--- src/rtl/fht_pkg.sv ---
// fht_pkg: shared FSM state type and elaboration-time math helpers for the FHT sequencer
package fht_pkg;
  typedef enum logic [1:0] {IDLE, RUN, FLUSH, DONE} state_t;
  localparam real PI = 3.14159265358979323846;
  function automatic int max_w(input int w);
    return (1 << (w - 1)) - 1;
  endfunction
  function automatic int clog2_min1(input int n);
    return n > 1 ? $clog2(n) : 1;
  endfunction
  function automatic int round_int(input real x);
    return x < 0.0 ? -$rtoi(0.5 - x) : $rtoi(x + 0.5);
  endfunction
endpackage

--- src/rtl/fht_twiddle_rom.sv ---
// fht_twiddle_rom: cos/sin coefficient table with RD_LAT registered stages
module fht_twiddle_rom #(
  parameter int LOG2N  = 4,
  parameter int W_BIT  = 16,
  parameter int RD_LAT = 1
) (
  input  logic                    clk,
  input  logic                    rst,
  input  logic                    en,
  input  logic [LOG2N-2:0]        idx,
  output logic signed [W_BIT-1:0] cos,
  output logic signed [W_BIT-1:0] sin,
  output logic                    vld
);
  import fht_pkg::*;
  localparam int HALF = 1 << (LOG2N - 1);
  localparam int MAXW = max_w(W_BIT);
  typedef struct packed {
    logic                    v;
    logic signed [W_BIT-1:0] c;
    logic signed [W_BIT-1:0] s;
  } tw_t;
  logic signed [W_BIT-1:0] cos_tab [HALF];
  logic signed [W_BIT-1:0] sin_tab [HALF];
  tw_t d [RD_LAT];
  for (genvar i = 0; i < HALF; i++) begin : g_tab
    localparam real ANG = 2.0 * PI * i / (2.0 * HALF);
    localparam int  C   = round_int(MAXW * $cos(ANG));
    localparam int  S   = round_int(MAXW * $sin(ANG));
    assign cos_tab[i] = W_BIT'(C);
    assign sin_tab[i] = W_BIT'(S);
  end
  always_ff @(posedge clk) begin
    if (rst) begin
      for (int i = 0; i < RD_LAT; i++) d[i] <= '0;
    end else begin
      d[0] <= {en, cos_tab[idx], sin_tab[idx]};
      for (int i = 1; i < RD_LAT; i++) d[i] <= d[i-1];
    end
  end
  assign vld = d[RD_LAT-1].v;
  assign cos = d[RD_LAT-1].c;
  assign sin = d[RD_LAT-1].s;
endmodule

--- src/rtl/fht_addr_gen.sv ---
// fht_addr_gen: per-stage butterfly address, twiddle and delayed write-address sequencer
module fht_addr_gen #(
  parameter int LOG2N   = 4,
  parameter int W_BIT   = 16,
  parameter int RD_LAT  = 1,
  parameter int BUT_LAT = 1
) (
  input  logic                    iCLK,
  input  logic                    iRESET,
  input  logic                    iSTART,
  input  logic                    iHOLD,
  output logic                    oBUSY,
  output logic                    oDONE,
  output logic [LOG2N-1:0]        oSTAGE,
  output logic                    oRD_EN,
  output logic                    oRD_BANK,
  output logic [LOG2N-1:0]        oRD_ADDR_0,
  output logic [LOG2N-1:0]        oRD_ADDR_1,
  output logic [LOG2N-1:0]        oRD_ADDR_2,
  output logic signed [W_BIT-1:0] oCOS,
  output logic signed [W_BIT-1:0] oSIN,
  output logic                    oTW_VLD,
  output logic                    oWR_EN,
  output logic                    oWR_BANK,
  output logic [LOG2N-1:0]        oWR_ADDR_0,
  output logic [LOG2N-1:0]        oWR_ADDR_1,
  output logic                    oRES_BANK
);
  import fht_pkg::*;
  localparam int AW       = LOG2N;
  localparam int CW       = LOG2N - 1;
  localparam int PIPE_LAT = RD_LAT + BUT_LAT;
  localparam int FW       = clog2_min1(PIPE_LAT);
  typedef struct packed {
    logic          vld;
    logic [AW-1:0] y0;
    logic [AW-1:0] y1;
    logic          bank;
  } wr_t;
  state_t        state, nxt;
  logic [AW-1:0] s, half, k, b, cnt_w;
  logic [CW-1:0] cnt, tw_idx;
  logic [FW-1:0] fcnt;
  logic          issue, last, flush_end, last_stage;
  wr_t           wp [PIPE_LAT];
  always_comb begin
    cnt_w      = AW'(cnt);
    half       = AW'(1) << s;
    k          = cnt_w & (half - AW'(1));
    b          = (cnt_w >> s) << (s + AW'(1));
    issue      = state == RUN && !iHOLD;
    last       = &cnt;
    flush_end  = fcnt == FW'(PIPE_LAT - 1);
    last_stage = s == AW'(LOG2N - 1);
    nxt = state == IDLE  ? (iSTART ? RUN : IDLE) :
          state == RUN   ? (issue && last ? FLUSH : RUN) :
          state == FLUSH ? (flush_end ? (last_stage ? DONE : RUN) : FLUSH) : IDLE;
  end
  always_ff @(posedge iCLK) begin
    if (iRESET) begin
      state      <= IDLE;
      s          <= '0;
      cnt        <= '0;
      fcnt       <= '0;
      tw_idx     <= '0;
      oRD_EN     <= 1'b0;
      oRD_BANK   <= 1'b0;
      oRD_ADDR_0 <= '0;
      oRD_ADDR_1 <= '0;
      oRD_ADDR_2 <= '0;
      for (int i = 0; i < PIPE_LAT; i++) wp[i] <= '0;
    end else begin
      state  <= nxt;
      oRD_EN <= issue;
      fcnt   <= state == FLUSH ? fcnt + FW'(1) : '0;
      if (state == IDLE && iSTART) begin
        s   <= '0;
        cnt <= '0;
      end
      // cnt wraps to 0 on the last issue of a stage, ready for the next one
      if (issue) begin
        cnt        <= cnt + CW'(1);
        oRD_BANK   <= s[0];
        oRD_ADDR_0 <= b + k;
        oRD_ADDR_1 <= b + half + k;
        oRD_ADDR_2 <= b + half + ((half - k) & (half - AW'(1)));
        tw_idx     <= CW'(k << (LOG2N - 1 - int'(s)));
      end
      if (state == FLUSH && flush_end && !last_stage) s <= s + AW'(1);
      wp[0] <= '{oRD_EN, oRD_ADDR_0, oRD_ADDR_1, ~oRD_BANK};
      for (int i = 1; i < PIPE_LAT; i++) wp[i] <= wp[i-1];
    end
  end
  fht_twiddle_rom #(.LOG2N(LOG2N), .W_BIT(W_BIT), .RD_LAT(RD_LAT)) u_rom (
    .clk (iCLK),
    .rst (iRESET),
    .en  (oRD_EN),
    .idx (tw_idx),
    .cos (oCOS),
    .sin (oSIN),
    .vld (oTW_VLD)
  );
  assign oBUSY      = state != IDLE;
  assign oDONE      = state == DONE;
  assign oSTAGE     = s;
  assign oRES_BANK  = oDONE && (LOG2N % 2 == 1);
  assign oWR_EN     = wp[PIPE_LAT-1].vld;
  assign oWR_ADDR_0 = wp[PIPE_LAT-1].y0;
  assign oWR_ADDR_1 = wp[PIPE_LAT-1].y1;
  assign oWR_BANK   = wp[PIPE_LAT-1].bank;
endmodule

--- config.mk ---
export PLATFORM = ihp-sg13g2
export DESIGN_NAME = fht_addr_gen
export DESIGN_NICKNAME = d
export VERILOG_FILES = /design/src/rtl/fht_pkg.sv /design/src/rtl/fht_twiddle_rom.sv /design/src/rtl/fht_addr_gen.sv
export SDC_FILE = /design/constraint.sdc
export NUM_CORES = 1
export LEC_CHECK = 0
export ABC_CLOCK_PERIOD_IN_PS = 1400
export BUFFER_PORTS_ARGS = -buffer_cell sg13g2_buf_4
export CORE_MARGIN = 20
export CORE_UTILIZATION = 40
export DETAILED_ROUTE_END_ITERATION = 10
export GPL_TIMING_DRIVEN = 0
export SYNTH_ARGS = -nofsm -noshare
export SYNTH_HDL_FRONTEND = slang
export SYNTH_SLANG_ARGS = --single-unit
--- constraint.sdc ---
create_clock -name iCLK -period 1.4 [get_ports iCLK]
set_clock_uncertainty 0.2 [all_clocks]
set_input_delay 0.07 -clock iCLK [delete_from_list [all_inputs] [get_ports iCLK]]
set_output_delay 0.07 -clock iCLK [all_outputs]
set_load 0.03 [all_outputs]
==> results of run 1 <==
-- registers in the layout, indices dropped and copies added (netlist names), 2 cells and up --
register    flops
tw_idx          3
oRD_ADDR_0      4
cnt             3
state           2
oSTAGE          4
oRD_ADDR_2      4
u_rom.d        19
oRD_ADDR_1      3
wp             20
-- metrics by stage --
step           power [W]  setup slack [ps]
2_1_floorplan    0.00284               287
3_3_place_gp     0.00298               226
3_5_place_dp     0.00300             -9.94
4_1_cts          0.00444              57.7
5_1_grt          0.00455              4.64
6_report         0.00441              89.0
-- worst max-delay path: stages (launching register included) --
cell and delay [ps]:
dfrbpq_1 180, buf_1 160, nor2_2 80, buf_1 170, nand2_1 130, a221oi_1 190
nor3_1 80
-- layer usage --
| metal | vias up | global-route usage (%) | wire length (um) |
|---|---|---|---|
| Metal1 | 1300 | - | - |
| Metal4 | 0 | 0 | 113 |
| Metal5 | - | 0 | 0 |
| Metal3 | 25 | 9.06 | 4310 |
| Metal2 | 984 | 15.8 | 5590 |
-- placed cells by master, fill, tap and decap left out, types with 2 or more instances in the layout --
cell type	n
a21o_1	3
a21oi_1	26
a221oi_1	4
a22oi_1	6
and2_1	7
buf_1	52
buf_2	5
buf_4	67
buf_8	19
dfrbpq_1	65
dlygate4sd3_1	3
inv_1	26
nand2_1	21
nand2b_1	5
nand3_1	8
nand3b_1	5
nand4_1	3
nor2_1	25
nor2_2	2
nor2b_1	20
nor3_1	15
o21ai_1	12
or2_1	5
tiehi	65
tielo	2
-- logic make-up (layout without fill, tap and decap cells) --
kind of cell	count (synthesis)	count (layout)	synth area share, %
AO/OA/AOI/OAI	51	51	9.64
XOR/XNOR	2	2	0.553
buffers and inverters	51	172	7.88
flip-flops	65	65	60.6
multiplexers	1	1	0.346
other	2	67	0.276
AND/OR/NAND/NOR	122	122	20.7
-- worst max-delay path by stage --
stage	startpoint	to	slack (ps)	cells after the start
6_report	oSTAGE[2]	oRD_ADDR_0[1]	90	6
5_1_grt	oSTAGE[2]	oRD_ADDR_0[1]	5	6
4_1_cts	state[1]	oRD_ADDR_2[3]	60	6
3_5_place_dp	state[1]	oRD_ADDR_2[3]	-10	6
3_3_place_gp	oSTAGE[2]	oRD_ADDR_0[1]	230	4
2_1_floorplan	oSTAGE[1]	oRD_ADDR_2[1]	290	5
-- what timing repair did --
action / CTS / global route
setup endpoints to repair: 2 / 1
gates resized for setup: 1 / 0
cloned: 0 / 0
setup buffers: 0 / 3
hold buffers: 3 / 0
endpoints found under the hold margin: 29 / 0
pin swaps: 0 / 0
-- cell type report --
cell class,instances,area [um^2],area share (%)
clock buffer,17,392,5.34
timing repair buffer,89,1150,15.6
sequential,65,3180,43.4
tie,67,486,6.62
multi-input combinational,176,1640,22.3
buffer,40,354,4.82
inverter,11,59.9,0.815
clock inverter,15,81.6,1.11
-- report_power, final --
| group | internal [W] | switching, W |
|---|---|---|
| Sequential | 0.00259 | 0.0000248 |
| Combinational | 0.000152 | 0.000214 |
| Clock | 0.000892 | 0.000533 |
| Total | 0.00363 | 0.000772 |
==> results.ini, run 1 <==
[power]
ir_drop_mv=9.35
leakage_nw=372
p_per_area_mw_per_mm2=600

[die]
initial_utilization_pct=41.9
taps=0
placementRows=29
die_w_um=155
die_y_um=155
io-pin-count=68
die-area_mm2=0.0239
core_mm2=0.0125

[clocking]
cts_buffers=17
cts_tree=done
insertion_delay_ps=330
htree_levels=4
clkSinkCount=65
cts_root_buf=buf_4
clock_path_buffers=2
clk_pin_slew_ps=30

[global_route]
grt_use_total_pct=6.01
grt_max_degree=17
grt_pass1_wl_mm=15.8
grt-ovfl-total=0
grt_pass1_vias=2412
grt_antenna_before_repair=0

[critical_path]
r2r_slack_ps=90
critPathArrivalTime_ps=1320
critPathMaxFanout=8
criticalPathCategory=flop to flop
cp-end-kind=flop
cp-start-kind=flop
r2r_cells=6
reg2reg_to=oRD_ADDR_0[1]
r2r_start=oSTAGE[2]
crit_required_ps=1410

[place]
io_buffers=65
dp_hpwl_mm=7.96
placed_cell_area_mm2=0.00680
dp.cells=442
gp_congestion=0.501

[synthesis]
syn_inst=294
yosysSeqAreaShare_pct=60.6
synth_top_cells_by_count=dfrbpq_1 (65), buf_1 (32), a21oi_1 (26)
syn_area_mm2=0.00525
ys_warn_count=1
ys_top_cells_by_area=dfrbpq_1 (61%), a21oi_1 (4.5%), buf_1 (4.4%)
synth_top_area_share_pct=60.6
syn_avg_cell_area_um2=17.9
synth_ff_type=dfrbpq_1
synth.distinct_cells=33
ys_ff_latch=65
synth.most_common_cell=dfrbpq_1
yosysTopAreaCell=dfrbpq_1

[sta]
maxSlewViolCount=0
relSlewSlack_pct=90.5
fin_crit_sh_pct=93.6
rsz0062_at_grt=false
fmax_mhz=763
period_minus_slack_ps=1310
hold_viol_final=0
setup_viol=0
drv_fanout=1
worstMarginPinSlew_ps=238
tns_ps=0
whs_ps=57.3

[detailed_routing]
vias=2309
drtPass1Iterations=4
ant_nets=0
post_drt_via_cell_ratio=4.81
remaining_drc_errors=0
wl_mm=10.0
wl_per_cell_um=20.9
dr.first_iter.drc_count=135

[status]
failed_checks=fanout limit
status=finished, violations left

[layout]
drive_gt1_share_pct=20.4
fin_cells=480
syn_to_final_growth_pct=39.8
final_nets=471
final_util_pct=58.6
fillerInstances=672
finish.instance_area_mm2=0.00734
diodes=0

[min_path]
min-delay-path-class=flop to flop
min_from=wp[0][0]
min_path_cells=1
worst_hold_path.endpoint=wp[0][10]

[run]
drv_cap=0

Note: power is estimated with default switching activity, not from simulation.
==> run 2, diff against run 1 <==
--- a/config.mk
+++ b/config.mk
@@ -5,6 +5,7 @@
 export SDC_FILE = /design/constraint.sdc
 export NUM_CORES = 1
 export LEC_CHECK = 0
+export ABC_AREA = 1
 export ABC_CLOCK_PERIOD_IN_PS = 1400
 export BUFFER_PORTS_ARGS = -buffer_cell sg13g2_buf_4
 export CORE_MARGIN = 20
==> run 2 against run 1 <==
Effect of this change:
- the run still ends with fanout limit unresolved
- clock-buffer cell count unchanged
- final cell count decreased by 2.3%
- register-to-register slack about the same
- critical path depth increased by 1
- sequential cell count unchanged
- combinational power decreased by 5.7%
- maximum frequency decreased by 0.34%
- clock power about the same
- synthesized cell count decreased by 0.68%
- worst hold slack improved by 0.58 ps
- utilization increased by 1.2 points
- highest routed layer unchanged
==> results.ini, run 2 <==
[clocking]
clkSinkCount=65  ; unchanged
cts_tree=done
cts_root_buf=buf_4
cts_buffers=17  ; unchanged
clk_pin_slew_ps=30  ; about the same
htree_levels=4  ; unchanged
insertion_delay_ps=330  ; about the same
clock_path_buffers=2  ; unchanged

[sta]
fin_ws_ps=84.6  ; -4.44 ps
fin_crit_sh_pct=94.0  ; +0.32 points
period_minus_slack_ps=1320  ; +4.44 ps
hold_viol_final=0  ; unchanged
worstMarginPinSlew_ps=235  ; -3.22 ps
setup_viol=0  ; unchanged
rsz0062_at_grt=false
relSlewSlack_pct=90.6  ; +0.13 points
fmax_mhz=760  ; -0.34%
maxSlewViolCount=0  ; unchanged
drv_fanout=1  ; unchanged

[global_route]
grt_max_degree=17  ; unchanged
grt_antenna_before_repair=0  ; unchanged
grt_pass1_vias=2268  ; -6.0%
grt-ovfl-total=0  ; unchanged
grt_use_total_pct=5.82  ; -0.19 points
grt_pass1_wl_mm=14.7  ; -7.1%

[die]
io-pin-count=68  ; unchanged
die_y_um=152  ; -1.7%
die-area_mm2=0.0231  ; -3.4%
die_w_um=152  ; -1.7%
core_mm2=0.0118  ; -5.9%
initial_utilization_pct=42.5  ; +0.59 points
taps=0  ; unchanged
placementRows=28  ; -3.4%

[power]
p_total_w=0.00441  ; about the same
swShare_pct=17.5  ; -0.075 points
ir_drop_mv=9.14  ; -2.3%
p_int_w=0.00364  ; +0.13%
p_seq_share_pct=59.7  ; +0.4 points
p_sw_w=0.000769  ; -0.39%
p_per_area_mw_per_mm2=625  ; +4.1%
clkPwrFrac_pct=32.5  ; about the same
p_comb_share_pct=7.9  ; -0.4 points
leakage_nw=337  ; -9.3%

[detailed_routing]
post_drt_via_cell_ratio=4.61  ; -4.3%
ant_nets=0  ; unchanged
remaining_drc_errors=0  ; unchanged
vias=2160  ; -6.5%
drtPass1Iterations=4  ; unchanged
wl_mm=9.45  ; -5.6%
dr.first_iter.drc_count=57  ; -58%
wl_per_cell_um=20.1  ; -3.4%

[critical_path]
critical_path.cell_chain=dlygate4sd3_1, buf_4, buf_1, buf_1, buf_1, buf_1, nor2_1
cp-start-kind=primary input
critPathMaxFanout=8  ; unchanged
r2r_cells=6  ; unchanged
criticalPathCategory=primary input to flop
crit_required_ps=1410  ; about the same
cp_slowest_cell=dlygate4sd3_1
max_stage_delay_ps=350  ; +160 ps
cp_common_cell=buf_1
critPathArrivalTime_ps=1330  ; about the same
cp-end-kind=flop

[place]
dp_slack_ps=-15.3  ; -5.41 ps
dp_hpwl_mm=7.36  ; -7.5%
io_buffers=65  ; unchanged
dp.cells=431  ; -2.5%
gp_congestion=0.525  ; +4.8%

[layout]
syn_to_final_growth_pct=40.8
drive_gt1_share_pct=20.0  ; -0.37 points
fin_cells=469  ; -2.3%
final_nets=460  ; -2.3%
final_util_pct=59.9  ; +1.2 points
regMostFlops=wp
final_cell_mix=buf_4 (67), dfrbpq_1 (65), tiehi (65), inv_1 (47), buf_1 (41)
largest_reg_flops=20  ; unchanged
reg_top3=wp x20, u_rom.d x19
final_common_cell=buf_4
fillerInstances=648  ; -3.6%
diodes=0  ; unchanged

[min_path]
min-delay-path-class=flop to flop
min_path_cells=1  ; unchanged

[synthesis]
synth_ff_type=dfrbpq_1
synth.most_common_cell=dfrbpq_1
ys_warn_count=1  ; unchanged
syn_inst=292  ; -0.68%
synth_top_cells_by_count=dfrbpq_1 (65), inv_1 (33), a21oi_1 (31), buf_1 (31), nand2_1 (31)
yosysSeqAreaShare_pct=63.5  ; +2.9 points
syn_area_mm2=0.00501  ; -4.6%
ys_top_cells_by_area=dfrbpq_1 (64%), a21oi_1 (5.6%), buf_1 (4.5%)
yosysTopAreaCell=dfrbpq_1
syn_avg_cell_area_um2=17.2  ; -3.9%
synth.distinct_cells=25  ; -24%
ys_ff_latch=65  ; unchanged
synth_top_area_share_pct=63.5  ; +2.9 points

[run]
drv_cap=0  ; unchanged

[status]
failed_checks=fanout limit
status=finished, violations left

==> run 2: cell types whose count changed after synthesis, sizes merged, moves of 4 or more <==
cell    previous run  this run
inv               11        36
nand2             22        32
buf               40        32
and2               7         1
nor3              16        10
a21oi             26        31
nand2b             6         1
nand3b             5         0
or2                5         1
==> run 2: power groups by stage <==
| stage | combinational, W | sequential [W] | clock, W |
|---|---|---|---|
| finish | 0.000346 | 0.00263 | 0.00143 |
| global route | 0.000378 | 0.00263 | 0.00155 |
| CTS | 0.000351 | 0.00263 | 0.00146 |
| detailed placement | 0.000341 | 0.00265 | 0 |
| global placement | 0.000332 | 0.00265 | 0 |
| floorplan | 0.000138 | 0.00270 | 0 |
==> run 2: logic make-up (layout without fill, tap and decap cells) <==
kind of cell           Yosys count  after routing  synth area share [%]
other                            2             67                 0.290
AND/OR/NAND/NOR                108            108                  18.0
flip-flops                      65             65                  63.5
AO/OA/AOI/OAI                   49             49                  9.30
buffers and inverters           68            180                  8.87
==> run 2: final timing paths <==
kind / end / startpoint / slack [ps]
max: oSTAGE[1] / iRESET / 80
min: wp[0][16] / wp[0][6] / 60
max reg2reg: oSTAGE[2] / oSTAGE[0] / 100
min reg2reg: wp[0][16] / wp[0][6] / 60
==> run 2: layer usage <==
metal / global-route usage, % / routed length, um
Metal5: 0 / 0
Metal3: 9.05 / 4130
Metal4: 0 / 97
Metal2: 14.9 / 5230
==> run 2: final cells by class <==
type,instances,area [um^2],area share [%]
sequential,65,3180,45.1
tie,67,486,6.89
inverter,36,207,2.93
timing repair buffer,80,1100,15.6
clock inverter,15,81.6,1.16
clock buffer,17,392,5.55
multi-input combinational,157,1370,19.4
buffer,32,240,3.39
==> run 2: through the flow <==
stage	instance area (um^2)	hold WS [ps]	setup TNS (ps)
3_3_place_gp	6430	29.8	0
2_1_floorplan	5480	-68.1	0
4_1_cts	7050	54.2	0
5_1_grt	7060	39.2	0
3_5_place_dp	6490	37.9	-15.3
6_report	7060	57.9	0
==> run 2: what timing repair did <==
item | CTS | global route
resized for setup | 0 | 1
endpoints found under the setup margin | 1 | 1
pin swaps | 1 | 0
endpoints found under the hold margin | 36 | 0
hold buffers | 5 | 0
setup buffers | 1 | 0
==> run 2: critical path, delay by kind of cell <==
family | cells | cell delay, ps
AND/OR/NAND/NOR | 1 | 90
buffers and inverters | 6 | 1170
==> run 3, diff against run 2 <==
--- a/config.mk
+++ b/config.mk
@@ -6,7 +6,7 @@
 export NUM_CORES = 1
 export LEC_CHECK = 0
 export ABC_AREA = 1
-export ABC_CLOCK_PERIOD_IN_PS = 1400
+export ABC_CLOCK_PERIOD_IN_PS = 1470
 export BUFFER_PORTS_ARGS = -buffer_cell sg13g2_buf_4
 export CORE_MARGIN = 20
 export CORE_UTILIZATION = 40
==> constraint.sdc (replaced) <==
create_clock -name iCLK -period 1.47 [get_ports iCLK]
set_clock_uncertainty 0.2 [all_clocks]
set_input_delay 0.0735 -clock iCLK [delete_from_list [all_inputs] [get_ports iCLK]]
set_output_delay 0.0735 -clock iCLK [all_outputs]
set_load 0.03 [all_outputs]
==> run 3 against run 2 <==
Effect of this change:
- die area is the same
- clock-buffer cell count stayed put
- critical path depth is the same
- utilization about the same
- sequential cell count is the same
- the run still ends with fanout limit unresolved
- setup slack gained 16 ps
- critical endpoint unchanged
- global-route usage barely moved
- largest cell class unchanged
==> results.ini, run 3 (synthesis results as in run 2) <==
[status]
status=finished, violations left
failed_checks=fanout limit

[power]
p_total_w=0.00420  ; -4.8%
p_comb_share_pct=7.9  ; about the same
p_seq_share_pct=59.7  ; about the same
p_int_w=0.00346  ; -4.7%
p_sw_w=0.000731  ; -5.0%
clkPwrFrac_pct=32.4  ; about the same
p_per_area_mw_per_mm2=595  ; -4.7%
leakage_nw=339  ; +0.48%
swShare_pct=17.4  ; -0.044 points
ir_drop_mv=8.68  ; -5.0%

[sta]
hold_viol_final=0  ; unchanged
fmax_mhz=730
setup_viol=0  ; unchanged
tns_ps=0  ; unchanged
drv_fanout=1  ; unchanged
rsz0062_at_grt=false
whs_ps=57.8  ; -0.00590 ps
fin_crit_sh_pct=93.1
worstMarginPinSlew_ps=226  ; -8.69 ps
period_minus_slack_ps=1370
relSlewSlack_pct=91.0  ; +0.35 points
maxSlewViolCount=0  ; unchanged

[min_path]
min_from=wp[0][6]
min-delay-path-class=flop to flop
min_path_cells=1  ; unchanged
worst_hold_path.endpoint=wp[0][16]

[place]
io_buffers=65  ; unchanged
dp_hpwl_mm=7.36  ; unchanged
dp.cells=431  ; unchanged
gp_congestion=0.525  ; unchanged

[detailed_routing]
ant_nets=0  ; unchanged
vias=2153  ; -0.32%
drtPass1Iterations=4  ; unchanged
post_drt_via_cell_ratio=4.59  ; -0.32%
metal2_length_mm=5.20  ; -0.56%
wl_metal3_mm=4.11  ; -0.44%
dr.first_iter.drc_count=63  ; +11%
wl_mm=9.42  ; -0.28%
metal4WireLength_um=117  ; +21%
wl_per_cell_um=20.1  ; -0.28%
remaining_drc_errors=0  ; unchanged

[die]
initial_utilization_pct=42.5  ; unchanged
placementRows=28  ; unchanged
io-pin-count=68  ; unchanged
die_y_um=152  ; unchanged
die-area_mm2=0.0231  ; unchanged
core_mm2=0.0118  ; unchanged
taps=0  ; unchanged
die_w_um=152  ; unchanged

[critical_path]
criticalPathCategory=primary input to flop
reg2reg_to=oRD_ADDR_2[3]
r2r_cells=8  ; +2
r2r_slack_ps=160  ; +60 ps
max_stage_delay_ps=350  ; about the same
cp-start-kind=primary input
crit_buf_inv=6  ; unchanged
critPathMaxFanout=8  ; unchanged
r2r_start=state[0]
cp_slowest_cell=dlygate4sd3_1
critPathArrivalTime_ps=1380  ; +50 ps
cp-end-kind=flop
critical_path.cell_chain=dlygate4sd3_1, buf_4, buf_1, buf_1, buf_1, buf_1, nor2_1
crit_required_ps=1480  ; +70 ps
cp_common_cell=buf_1
critical_path.top_delay_family=buffers and inverters
cp.depth=7  ; unchanged

[layout]
reg_top3=wp x20, u_rom.d x19
diodes=0  ; unchanged
regMostFlops=wp
multi_input_area_mm2=0.00137  ; unchanged
fin_cells=469  ; unchanged
final_nets=460  ; unchanged
regArea_mm2=0.00318  ; unchanged
syn_to_final_growth_pct=40.7  ; about the same
drive_gt1_share_pct=20.0  ; unchanged
largest_reg_flops=20  ; unchanged
final_common_cell=buf_4
final_util_pct=59.8  ; about the same
fillerInstances=642  ; -0.93%
final_cell_mix=buf_4 (67), dfrbpq_1 (65), tiehi (65), inv_1 (48), buf_1 (42)

[clocking]
clk_pin_slew_ps=30  ; about the same
post_cts_resized=0  ; unchanged
clock_path_buffers=2  ; unchanged
htree_levels=4  ; unchanged
clkSinkCount=65  ; unchanged
insertion_delay_ps=330  ; about the same
cts_tree=done
cts_buffers=17  ; unchanged
cts_root_buf=buf_4

[global_route]
grt_busiest_layer=Metal2
grt_pass1_wl_mm=14.6  ; -0.78%
grt_util_metal4_pct=0  ; unchanged
grt_antenna_before_repair=0  ; unchanged
grt.metal3_usage_pct=9.03  ; -0.015 points
grt_max_degree=17  ; unchanged
use_metal2_pct=14.8  ; -0.18 points
grt-ovfl-total=0  ; unchanged
grt_use_total_pct=5.78  ; -0.043 points
grt_pass1_vias=2243  ; -1.1%

[run]
drv_cap=0  ; unchanged

-- run 3: cell count changes in the layout (fill, tap and decap cells not counted), sizes merged --
cell,change
dlygate4sd3,-2
buf,+2
-- run 3: what timing repair did --
item	4_1_cts	5_1_grt
hold endpoints to repair	35	0
hold buffers	3	0
setup buffers	0	3
setup endpoints to repair	0	2
-- run 3: cell type report --
class / count / share of cell area [%]
timing repair buffer: 80 / 15.5
inverter: 36 / 2.91
clock inverter: 15 / 1.16
multi-input combinational: 157 / 19.4
buffer: 32 / 3.40
tie: 67 / 6.89
sequential: 65 / 45.2
clock buffer: 17 / 5.56
-- run 3: layer usage --
metal / up-vias / share of wire, %
Metal1: 1248 / -
Metal4: 0 / 1.2
Metal2: 884 / 55
Metal5: - / 0
Metal3: 21 / 44
-- run 3: stage by stage --
step	cell area, um^2	worst slack (ps)
2_1_floorplan	5480	277
3_3_place_gp	6430	109
3_5_place_dp	6490	54.7
4_1_cts	7010	41.2
5_1_grt	7050	27.3
6_report	7050	101
-- run 3: worst max path at each step --
stage | from | endpoint
3_5_place_dp | state[0] | oRD_ADDR_2[3]
4_1_cts | state[0] | oRD_ADDR_2[3]
3_3_place_gp | state[0] | oRD_ADDR_2[3]
6_report | iRESET | oSTAGE[1]
5_1_grt | iRESET | u_rom.d[0][27]
2_1_floorplan | oSTAGE[2] | oRD_ADDR_1[2]
-- run 3: power groups by stage --
stage | clock, W | sequential (W) | combinational (W)
6_report | 0.00136 | 0.00250 | 0.000331
5_1_grt | 0.00148 | 0.00251 | 0.000362
2_1_floorplan | 0 | 0.00257 | 0.000131
3_3_place_gp | 0 | 0.00253 | 0.000316
4_1_cts | 0.00139 | 0.00250 | 0.000331
3_5_place_dp | 0 | 0.00253 | 0.000325
-- run 3: worst register-to-register path, delay by kind of cell (launching register included) --
family	cells	stage delay [ps]
buffers and inverters	5	430
AOI/OAI and AO/OA	1	90
DFF	1	240
and+or+nand+nor	2	230
